===== src/rtl/mcpu_pkg.sv =====
// Shared definitions for the multi-cycle CPU controller: state codes,
// ALU operation codes, mux select codes, opcode/funct constants and the
// decode-stage dispatch function.
package mcpu_pkg;

  typedef enum logic [3:0] {
    S_IF   = 4'd0,
    S_ID   = 4'd1,
    S_MA   = 4'd2,
    S_MRD  = 4'd3,
    S_LWB  = 4'd4,
    S_MWR  = 4'd5,
    S_REXE = 4'd6,
    S_RWB  = 4'd7,
    S_BEQ  = 4'd8,
    S_BNE  = 4'd9,
    S_J    = 4'd10,
    S_IEXE = 4'd11,
    S_IWB  = 4'd12
  } state_t;

  localparam logic [3:0] ALU_AND = 4'd0;
  localparam logic [3:0] ALU_OR  = 4'd1;
  localparam logic [3:0] ALU_ADD = 4'd2;
  localparam logic [3:0] ALU_XOR = 4'd3;
  localparam logic [3:0] ALU_NOR = 4'd4;
  localparam logic [3:0] ALU_SRL = 4'd5;
  localparam logic [3:0] ALU_SUB = 4'd6;
  localparam logic [3:0] ALU_SLT = 4'd7;
  localparam logic [3:0] ALU_SLL = 4'd8;

  localparam logic [1:0] SRCA_PC    = 2'd0;
  localparam logic [1:0] SRCA_REG   = 2'd1;
  localparam logic [1:0] SRCA_SHAMT = 2'd2;

  localparam logic [1:0] SRCB_REG  = 2'd0;
  localparam logic [1:0] SRCB_FOUR = 2'd1;
  localparam logic [1:0] SRCB_IMM  = 2'd2;
  localparam logic [1:0] SRCB_BOFF = 2'd3;

  localparam logic [1:0] PCSRC_ALU    = 2'd0;
  localparam logic [1:0] PCSRC_ALUOUT = 2'd1;
  localparam logic [1:0] PCSRC_JUMP   = 2'd2;

  localparam logic [5:0] OP_RTYPE = 6'b000000;
  localparam logic [5:0] OP_J     = 6'b000010;
  localparam logic [5:0] OP_BEQ   = 6'b000100;
  localparam logic [5:0] OP_BNE   = 6'b000101;
  localparam logic [5:0] OP_ADDI  = 6'b001000;
  localparam logic [5:0] OP_SLTI  = 6'b001010;
  localparam logic [5:0] OP_ANDI  = 6'b001100;
  localparam logic [5:0] OP_ORI   = 6'b001101;
  localparam logic [5:0] OP_XORI  = 6'b001110;
  localparam logic [5:0] OP_LW    = 6'b100011;
  localparam logic [5:0] OP_SW    = 6'b101011;

  localparam logic [5:0] F_SLL = 6'b000000;
  localparam logic [5:0] F_SRL = 6'b000010;
  localparam logic [5:0] F_ADD = 6'b100000;
  localparam logic [5:0] F_SUB = 6'b100010;
  localparam logic [5:0] F_AND = 6'b100100;
  localparam logic [5:0] F_OR  = 6'b100101;
  localparam logic [5:0] F_XOR = 6'b100110;
  localparam logic [5:0] F_NOR = 6'b100111;
  localparam logic [5:0] F_SLT = 6'b101010;

  // Decode-stage dispatch; S_IF doubles as "opcode not recognised".
  function automatic state_t id_dispatch(input logic [5:0] op);
    case (op)
      OP_LW, OP_SW:                                  id_dispatch = S_MA;
      OP_RTYPE:                                      id_dispatch = S_REXE;
      OP_BEQ:                                        id_dispatch = S_BEQ;
      OP_BNE:                                        id_dispatch = S_BNE;
      OP_J:                                          id_dispatch = S_J;
      OP_ADDI, OP_SLTI, OP_ANDI, OP_ORI, OP_XORI:    id_dispatch = S_IEXE;
      default:                                       id_dispatch = S_IF;
    endcase
  endfunction

endpackage


===== src/rtl/mcpu_alu_dec.sv =====
// ALU operation decoder: R-type funct and I-type opcode to ALU_operation
// and immediate extension mode. Shift functs (SLL/SRL) are decoded only
// when the build defines MCPU_SHIFT_EN; otherwise they report invalid.
module mcpu_alu_dec
  import mcpu_pkg::*;
(
  input  logic [5:0] opcode,
  input  logic [5:0] funct,
  output logic [3:0] r_op,
  output logic       r_valid,
  output logic       r_shift,
  output logic [3:0] i_op,
  output logic       i_zext
);

`ifdef MCPU_SHIFT_EN
  localparam logic SHIFT_EN = 1'b1;
`else
  localparam logic SHIFT_EN = 1'b0;
`endif

  // R-type funct decode; r_shift asks the FSM to route shamt into operand A.
  always_comb begin
    r_op    = ALU_AND;
    r_valid = 1'b0;
    r_shift = 1'b0;
    case (funct)
      F_ADD: begin r_op = ALU_ADD; r_valid = 1'b1; end
      F_SUB: begin r_op = ALU_SUB; r_valid = 1'b1; end
      F_AND: begin r_op = ALU_AND; r_valid = 1'b1; end
      F_OR:  begin r_op = ALU_OR;  r_valid = 1'b1; end
      F_XOR: begin r_op = ALU_XOR; r_valid = 1'b1; end
      F_NOR: begin r_op = ALU_NOR; r_valid = 1'b1; end
      F_SLT: begin r_op = ALU_SLT; r_valid = 1'b1; end
      F_SLL: begin
        if (SHIFT_EN) begin
          r_op    = ALU_SLL;
          r_valid = 1'b1;
          r_shift = 1'b1;
        end
      end
      F_SRL: begin
        if (SHIFT_EN) begin
          r_op    = ALU_SRL;
          r_valid = 1'b1;
          r_shift = 1'b1;
        end
      end
      default: ;
    endcase
  end

  // Immediate-type decode: logical ops zero-extend, arithmetic ops sign-extend.
  always_comb begin
    i_op   = ALU_ADD;
    i_zext = 1'b0;
    case (opcode)
      OP_ADDI: i_op = ALU_ADD;
      OP_SLTI: i_op = ALU_SLT;
      OP_ANDI: begin i_op = ALU_AND; i_zext = 1'b1; end
      OP_ORI:  begin i_op = ALU_OR;  i_zext = 1'b1; end
      OP_XORI: begin i_op = ALU_XOR; i_zext = 1'b1; end
      default: ;
    endcase
  end

endmodule


===== src/rtl/mcpu_ctrl.sv =====
// Multi-cycle MIPS-style control unit. One FSM sequences fetch, decode,
// memory, execute and write-back; all datapath controls are Moore/Mealy
// decodes of the current state. While rst is high every write strobe is
// masked so an aborted instruction leaves no side effects.
// Optional build macro: MCPU_SHIFT_EN (SLL/SRL in R-type execute).
module mcpu_ctrl
  import mcpu_pkg::*;
(
  input  logic       clk,
  input  logic       rst,
  input  logic [5:0] opcode,
  input  logic [5:0] funct,
  input  logic       zero,
  input  logic       MIO_ready,
  output logic [3:0] ALU_operation,
  output logic [1:0] ALUSrcA,
  output logic [1:0] ALUSrcB,
  output logic       ImmZext,
  output logic [1:0] PCSource,
  output logic       PC_en,
  output logic       IorD,
  output logic       MemRead,
  output logic       MemWrite,
  output logic       IRWrite,
  output logic       RegDst,
  output logic       MemtoReg,
  output logic       RegWrite,
  output logic       illegal,
  output logic [3:0] state
);

  state_t     state_reg, state_next;
  logic [3:0] r_op, i_op;
  logic       r_valid, r_shift, i_zext;
  logic       pc_en_raw, mem_write_raw, ir_write_raw, reg_write_raw, illegal_raw;

  mcpu_alu_dec u_alu_dec (
    .opcode  (opcode),
    .funct   (funct),
    .r_op    (r_op),
    .r_valid (r_valid),
    .r_shift (r_shift),
    .i_op    (i_op),
    .i_zext  (i_zext)
  );

  // State register; reset always restarts at instruction fetch.
  always_ff @(posedge clk) begin
    if (rst) state_reg <= S_IF;
    else     state_reg <= state_next;
  end

  // Next-state and per-state control decode; every output defaults to 0.
  always_comb begin
    state_next    = S_IF;
    ALU_operation = ALU_AND;
    ALUSrcA       = SRCA_PC;
    ALUSrcB       = SRCB_REG;
    ImmZext       = 1'b0;
    PCSource      = PCSRC_ALU;
    pc_en_raw     = 1'b0;
    IorD          = 1'b0;
    MemRead       = 1'b0;
    mem_write_raw = 1'b0;
    ir_write_raw  = 1'b0;
    RegDst        = 1'b0;
    MemtoReg      = 1'b0;
    reg_write_raw = 1'b0;
    illegal_raw   = 1'b0;
    case (state_reg)
      S_IF: begin
        MemRead       = 1'b1;
        ALUSrcB       = SRCB_FOUR;
        ALU_operation = ALU_ADD;
        ir_write_raw  = MIO_ready;
        pc_en_raw     = MIO_ready;
        state_next    = MIO_ready ? S_ID : S_IF;
      end
      S_ID: begin
        ALUSrcB       = SRCB_BOFF;
        ALU_operation = ALU_ADD;
        state_next    = id_dispatch(opcode);
        illegal_raw   = (id_dispatch(opcode) == S_IF);
      end
      S_MA: begin
        ALUSrcA       = SRCA_REG;
        ALUSrcB       = SRCB_IMM;
        ALU_operation = ALU_ADD;
        case (opcode)
          OP_LW:   state_next = S_MRD;
          OP_SW:   state_next = S_MWR;
          default: state_next = S_IF;
        endcase
      end
      S_MRD: begin
        IorD       = 1'b1;
        MemRead    = 1'b1;
        state_next = MIO_ready ? S_LWB : S_MRD;
      end
      S_MWR: begin
        IorD          = 1'b1;
        mem_write_raw = 1'b1;
        state_next    = MIO_ready ? S_IF : S_MWR;
      end
      S_LWB: begin
        reg_write_raw = 1'b1;
        MemtoReg      = 1'b1;
      end
      S_REXE: begin
        ALUSrcA       = r_shift ? SRCA_SHAMT : SRCA_REG;
        ALUSrcB       = SRCB_REG;
        ALU_operation = r_op;
        illegal_raw   = ~r_valid;
        state_next    = r_valid ? S_RWB : S_IF;
      end
      S_RWB: begin
        reg_write_raw = 1'b1;
        RegDst        = 1'b1;
      end
      S_BEQ, S_BNE: begin
        ALUSrcA       = SRCA_REG;
        ALUSrcB       = SRCB_REG;
        ALU_operation = ALU_SUB;
        PCSource      = PCSRC_ALUOUT;
        pc_en_raw     = (state_reg == S_BEQ) ? zero : ~zero;
      end
      S_J: begin
        PCSource  = PCSRC_JUMP;
        pc_en_raw = 1'b1;
      end
      S_IEXE: begin
        ALUSrcA       = SRCA_REG;
        ALUSrcB       = SRCB_IMM;
        ALU_operation = i_op;
        ImmZext       = i_zext;
        state_next    = S_IWB;
      end
      S_IWB: begin
        reg_write_raw = 1'b1;
      end
      default: state_next = S_IF;
    endcase
  end

  // Write strobes are masked during reset so an aborted access cannot commit.
  assign PC_en    = pc_en_raw     & ~rst;
  assign IRWrite  = ir_write_raw  & ~rst;
  assign MemWrite = mem_write_raw & ~rst;
  assign RegWrite = reg_write_raw & ~rst;
  assign illegal  = illegal_raw   & ~rst;
  assign state    = state_reg;

endmodule


===== config.mk =====
export PLATFORM = asap7
export DESIGN_NAME = mcpu_ctrl
export DESIGN_NICKNAME = d
export VERILOG_FILES = /design/src/rtl/mcpu_pkg.sv /design/src/rtl/mcpu_alu_dec.sv /design/src/rtl/mcpu_ctrl.sv
export SDC_FILE = /design/constraint.sdc
export NUM_CORES = 1
export LEC_CHECK = 0
export ABC_AREA = 1
export BUFFER_PORTS_ARGS = -buffer_cell BUFx3_ASAP7_75t_R
export CORE_MARGIN = 2
export CORE_UTILIZATION = 51
export CORNER = BC
export CTS_CLUSTER_DIAMETER = 5
export DETAILED_ROUTE_END_ITERATION = 12
export PLACE_DENSITY = 0.79
export SLEW_MARGIN = 25
export SYNTH_ARGS = -nofsm -noshare
export SYNTH_HDL_FRONTEND = slang
export SYNTH_SLANG_ARGS = --single-unit

===== constraint.sdc =====
# times in ps, capacitances in fF
create_clock -name clk -period 205 [get_ports clk]
set_input_delay 41 -clock clk [delete_from_list [all_inputs] [get_ports clk]]
set_output_delay 41 -clock clk [all_outputs]
set_load 2 [all_outputs]

==> qor.csv, run 1 <==
stage,metric,value,unit
run_status,status,"finished, violations left",
run_status,violations,setup timing,
critical_path,end_kind,output port,
grt,grt_max_degree,8,
power_and_ir_drop,power.leakage,16.1,nW
logic_synthesis,syn-instance-count,148,
timing,setup_ws,-10.7,ps
layout,num_antenna_cells,0,
layout,final_cell_area,21.2,µm²
critical_path,arrival,175,ps
logic_synthesis,yosysSeqAreaShare,8.15,%
min_path,min_path_type,in2reg,
floorplan,coreArea,26.9,µm²
power_and_ir_drop,p_total,0.000151,W
timing,skew,0.812,ps
grt,track_usage,5.34,%
timing,post-route-period-util,105,%
clocking,cts_max_level,1,
route,routedWlPerCell,1.63,µm
power_and_ir_drop,pwr_density_cell,7130,nW/µm²
route,routed-wl-m4,43,µm
route,vias_per_cell,5.59,
grt,grt_pass1_wl,619,µm
route,dr_wl_m3,215,µm
floorplan,die_w,9.30,µm
clocking,clock-sinks,4,
power_and_ir_drop,ir_drop,0.00397,V
logic_synthesis,ys_seq_elements,4,
critical_path,path_class,reg2out,
grt,gr-total-overflow,0,
place,dpl.hpwl,330,µm
place,portBuffers,37,
critical_path,cp-start-kind,flop,
layout,layout_common_cells,"57 x BUFx3, 24 x INVx1, 22 x NOR2x1, 18 x NAND2x1, 11 x AOI21x1",
place,place_ws,-0.0556,ps
floorplan,dieArea,86.5,µm²
place,place_congestion,0.489,
clocking,cts_hold_buf,0,
clocking,cts_max_path_buffers,2,
timing,hold_violations,0,
grt,first_global_vias,1354,
layout,finalNetCount,225,
layout,area_growth,47.9,%
clocking,clockRootBuffer,BUFx2,
timing,period_needed,216,ps
logic_synthesis,synth.distinct_cells,26,
route,drt_iter0_drc,5,
critical_path,crit_fanout,6,
logic_synthesis,syn_avg_cell_area,0.0967,µm²
place,placed_area,19.1,µm²
clocking,cts_tree,built,
layout,fill_cells,154,
floorplan,rows,19,
job,maxCapViolations,0,
logic_synthesis,synth_area,14.3,µm²
timing,fmax,4.64,GHz
timing,slew_headroom,89.1,%
layout,drive_gt1_share,46.4,%
layout,final_common_cell,BUFx3,
timing,worst_pin_slew,34.9,ps
layout,largest_register_ffs,4,
route,wirelength_m2,129,µm
floorplan,start_util,53.3,%
timing,maxSlewViolCount,0,
clocking,clk_latency,25,ps
timing,setup-violations-final,7,
floorplan,ios,40,
route,vias,1370,
floorplan,die_h,9.30,µm
timing,final.setup.tns,-38.4,ps
route,ant_nets,0,
clocking,path_clk_slew,7,ps
logic_synthesis,yosys_warnings,1,
route,drc_errors,0,
timing,rsz0062_at_grt,yes,
route,wl,399,µm
route,drt-pass1-iter-count,2,
clocking,cts_made_buffers,3,
critical_path,crit_required,164,ps
## critical path, stage by stage, from the launching register on
cell	delay [ps]
DFFHQNx2	54
INVx2	14
NOR2x2	11
AND2x4	18
INVx4	6
OAI22x1	9
NOR2x1	11
OAI21x1	9
BUFx3	15
## metrics by stage
step                      hold WS (ps)  cells  util [%]
after floorplan                   50.6    149         -
after global placement            67.6    229      71.0
after detailed placement          67.7    229      71.0
after CTS                         41.1    240      76.3
after global routing              41.7    245      78.8
final                             41.0    245      78.8
## worst paths after layout
check	cells past startpoint	start	slack (ps)	endpoint
setup / recovery	8	state[0]$_SDFF_PP0_	-11	ALU_operation[1]
hold / removal	3	rst	41	state[1]$_SDFF_PP0_
setup reg to reg	10	state[0]$_SDFF_PP0_	24	state[2]$_SDFF_PP0_
hold reg to reg	5	state[3]$_SDFF_PP0_	87	state[0]$_SDFF_PP0_
## cells in the mapped netlist
| cell type | n | share of area, % |
|---|---|---|
| INVx1 | 25 | 7.6 |
| NOR2x1 | 25 | 15 |
| NAND2x1 | 20 | 12 |
| AOI21x1 | 11 | 9.0 |
| AND2x2 | 10 | 6.1 |
| AND3x1 | 9 | 5.5 |
| OAI21x1 | 6 | 4.9 |
| NOR3x1 | 5 | 5.6 |
| AO21x1 | 4 | 2.4 |
| BUFx2 | 4 | 2.0 |
| DFFHQNx1 | 4 | 8.1 |
| NAND3x1 | 4 | 4.5 |
| INVx2 | 3 | 1.2 |
| BUFx6f | 2 | 2.0 |
| NOR2x2 | 2 | 2.0 |
| OA21x2 | 2 | 1.4 |
| OAI22x1 | 2 | 2.0 |
| OR4x1 | 2 | 1.4 |
| AND2x4 | 1 | 1.0 |
| AO21x2 | 1 | 0.71 |
| AOI211x1 | 1 | 1.2 |
| AOI22x1 | 1 | 1.0 |
| INVx3 | 1 | 0.51 |
| OR2x2 | 1 | 0.61 |
| TIELOx1 | 1 | 0.31 |
| XNOR2x2 | 1 | 1.1 |
## cell families (layout without fill, tap and decap cells)
family | Yosys count | count (layout) | share of synthesized area, %
AND/OR/NAND/NOR | 79 | 79 | 54.3
buffers and inverters | 35 | 93 | 13.4
AO/OA/AOI/OAI | 28 | 28 | 22.7
flip-flops | 4 | 4 | 8.15
other | 1 | 2 | 0.305
XOR/XNOR | 1 | 1 | 1.12
## what timing repair did
item / in CTS / in global routing
setup endpoints to repair: 8 / 9
resized for setup: 13 / 4
setup buffers: 8 / 5
pin swaps: 2 / 4
gates cloned: 0 / 0
## power breakdown
group | total (W) | switching, W | internal (W)
Clock | 0.0000310 | 0.0000117 | 0.0000193
Combinational | 0.0000863 | 0.0000449 | 0.0000414
Sequential | 0.0000335 | 0.00000203 | 0.0000315
Total | 0.000151 | 0.0000587 | 0.0000922
## layout make-up
cell class | instances | area [µm²] | share of cell area [%]
flip-flops and latches | 4 | 1.20 | 5.65
well taps | 38 | 1.11 | 5.23
clock buffers | 3 | 0.219 | 1.03
inverters | 29 | 1.39 | 6.54
tie cells | 2 | 0.0875 | 0.413
repair buffers | 61 | 5.57 | 26.3
multi-input cells | 108 | 11.6 | 54.8
## per-layer routing
| layer | GRT usage, % | share of wire [%] |
|---|---|---|
| M7 | 0 | 0 |
| M6 | 0 | 0 |
| M5 | 1.59 | 2.5 |
| M4 | 1.90 | 11 |
| M3 | 11.9 | 54 |
| M2 | 10.2 | 32 |
Note: power is estimated with default switching activity, not from simulation.
==> run 2, diff against run 1 <==
- ABC_AREA: 1 -> 0
- CORE_UTILIZATION: 51 -> 49
- PLACE_DENSITY: 0.79 -> 0.78
==> qor.csv, run 2 <==
stage,metric,value,unit,change
logic_synthesis,yosysSeqAreaShare,9.41,%,+1.3 points
logic_synthesis,synth_top_area_cell,AND2x2,,
timing,skew,0.959,ps,+0.147 ps
floorplan,die_w,9.03,µm,-2.9%
clocking,clk_latency,26,ps,about the same
layout,finalNetCount,200,,-11%
critical_path,crit_fanout,3,,-3
run_status,violations,setup timing,,
grt,gr-total-overflow,0,,unchanged
layout,final_cell_area,19.8,µm²,-6.6%
logic_synthesis,synth_area,12.4,µm²,-13%
clocking,clockRootBuffer,BUFx2,,
min_path,min_path_type,in2reg,,
timing,fmax,4.47,GHz,-3.6%
logic_synthesis,synthFlopType,DFFHQNx1,,
route,vias_per_cell,7.04,,+26%
run_status,status,"finished, violations left",,
logic_synthesis,ys_top_cells_by_area,"AND2x2 9.9%, DFFHQNx1 9.4%, AND3x1 8.5%",,
route,drt_iter0_drc,73,,+68
clocking,path_clk_slew,7,ps,about the same
floorplan,rows,18,,-1
place,place_congestion,0.557,,+14%
timing,slew_headroom,88.9,%,-0.22 points
layout,num_antenna_cells,0,,unchanged
power_and_ir_drop,comb_power_share,55.4,%,-1.8 points
layout,final_common_cell,BUFx3,,
logic_synthesis,synth.top_cell.area_share,9.88,%,-5.4 points
grt,track_usage,6.13,%,+0.79 points
logic_synthesis,ys_seq_elements,4,,unchanged
power_and_ir_drop,switching_share,34.3,%,-4.6 points
place,place_ws,6.41,ps,+6.47 ps
logic_synthesis,synth.distinct_cells,30,,+15%
power_and_ir_drop,p_switching,0.0000490,W,-17%
power_and_ir_drop,ir_drop,0.00315,V,-21%
critical_path,path_class,reg2out,,
logic_synthesis,yosys_warnings,1,,unchanged
logic_synthesis,async_flop_share,0,%,unchanged
power_and_ir_drop,pwr_density_cell,7230,nW/µm²,+1.5%
grt,first_global_vias,1349,,-0.37%
layout,area_growth,59.5,%,
route,ant_nets,0,,unchanged
timing,maxSlewViolCount,0,,unchanged
critical_path,max_stage_delay,46,ps,-8 ps
logic_synthesis,synth_common_cells,"14 x AND2x2, 14 x INVx1, 12 x AND3x1",,
clocking,clock-sinks,4,,unchanged
place,dpl.hpwl,317,µm,-3.9%
layout,drive_gt1_share,61.5,%,+15 points
timing,hold_violations,0,,unchanged
route,drc_errors,0,,unchanged
place,placed_area,17.0,µm²,-11%
clocking,cts_max_path_buffers,2,,unchanged
job,maxCapViolations,0,,unchanged
critical_path,crit_required,164,ps,about the same
route,vias,1534,,+12%
timing,post-route-period-util,109,%,+4.0 points
logic_synthesis,syn_avg_cell_area,0.0999,µm²,+3.3%
power_and_ir_drop,p_seq_share,22.7,%,+0.5 points
timing,period_needed,224,ps,+8.11 ps
power_and_ir_drop,clockPowerShare,21.9,%,+1.4 points
route,routedWlPerCell,2.15,µm,+32%
timing,worst_pin_slew,35.6,ps,+0.708 ps
floorplan,dieArea,81.5,µm²,-5.7%
critical_path,path_cells,"INVx2, AND4x1, AND3x1, AO32x1, AO21x2, BUFx3",,
grt,grt_max_degree,14,,+6
floorplan,ios,40,,unchanged
timing,rsz0062_at_grt,yes,,
clocking,cts_max_level,1,,unchanged
logic_synthesis,syn-instance-count,124,,-16%
power_and_ir_drop,p_int,0.0000940,W,+2.0%
critical_path,arrival,183,ps,+8 ps
route,drt-pass1-iter-count,2,,unchanged
grt,grt_pass1_wl,646,µm,+4.4%
layout,largest_register_ffs,4,,unchanged
layout,layout_common_cells,"50 x BUFx3, 13 x INVx1, 11 x AND3x1, 10 x OA21x2, 10 x AND2x2",,
timing,setup_ws,-18.8,ps,-8.11 ps
floorplan,coreArea,24.1,µm²,-10%
route,wl,469,µm,+18%
critical_path,cp_slowest_cell,DFFHQNx1,,
floorplan,die_h,9.03,µm,-2.9%
place,portBuffers,37,,unchanged
critical_path,end_kind,output port,,
power_and_ir_drop,power.leakage,17.6,nW,+9.6%
clocking,cts_made_buffers,3,,unchanged
clocking,cts_hold_buf,0,,unchanged
timing,setup-violations-final,14,,+7
clocking,cts_tree,built,,
floorplan,start_util,51.3,%,-2.0 points
critical_path,cp-start-kind,flop,,
-- run 2: cells by family (layout without fill, tap and decap cells) --
logic type / after synthesis / count (layout) / synth area share (%)
compound gates: 38 / 38 / 34.7
other cells: 1 / 2 / 0.353
buf+inv: 28 / 85 / 14.2
xor+xnor: 3 / 3 / 3.88
simple gates: 50 / 50 / 37.4
flops: 4 / 4 / 9.41
-- run 2: worst paths after layout --
path                               to  slack, ps  depth (start not counted)           startpoint
setup / recovery     ALU_operation[2]        -19                          6  state[1]$_SDFF_PP0_
setup reg to reg  state[2]$_SDFF_PP0_         16                          6  state[0]$_SDFF_PP0_
hold / removal    state[2]$_SDFF_PP0_         52                          3            opcode[3]
hold reg to reg   state[3]$_SDFF_PP0_         85                          4  state[3]$_SDFF_PP0_
-- run 2: repair_timing --
| item | 4_1_cts | 5_1_grt |
|---|---|---|
| gates cloned | 0 | 1 |
| endpoints found under the hold margin | 0 | 0 |
| setup buffers | 7 | 9 |
| endpoints found under the setup margin | 12 | 15 |
| resized for setup | 8 | 12 |
| pin swaps | 10 | 4 |
-- run 2: layout make-up --
class,instances,area (µm²)
clock buffer,3,0.219
fill,120,4.37
inverter,19,0.977
multi-input combinational,91,9.83
sequential,4,1.18
tap,36,1.05
tie,2,0.0875
timing repair buffer,63,6.43
-- run 2: power by group through the flow --
stage	combinational, W	clock, W	sequential (W)
after floorplan	0.0000456	0	0.0000320
after global placement	0.0000680	0	0.0000330
after detailed placement	0.0000689	0	0.0000330
after CTS	0.0000754	0.0000314	0.0000325
after global routing	0.0000816	0.0000333	0.0000325
final	0.0000792	0.0000313	0.0000325
-- run 2: through the flow --
stage | cells | power, W | TNS [ps] | utilization (%) | hold slack [ps]
global placement | 199 | 0.000101 | 0 | 70.2 | 67.1
floorplan | 125 | 0.0000775 | 0 | - | 67.4
finish | 218 | 0.000143 | -112 | 81.9 | 52.2
detailed placement | 199 | 0.000102 | 0 | 70.2 | 67.4
global route | 218 | 0.000147 | -187 | 81.9 | 51.4
CTS | 209 | 0.000139 | -92.5 | 75.5 | 51.4
-- run 2: critical path: cells and delay by family (launching register included) --
family,cells,cell delay [ps]
AND/OR/NAND/NOR,2,51
buffers and inverters,2,27
AO/OA/AOI/OAI,2,31
flip-flops,1,46
-- run 2: per-layer routing --
layer  vias up  GRT usage (%)  wire length [µm]
M7           -              0                 0
M6           0              0                 0
M5           0           2.45                34
M4          39           2.82                70
M3         182           13.4               237
M2         750           11.0               126
M1         563              -                 -
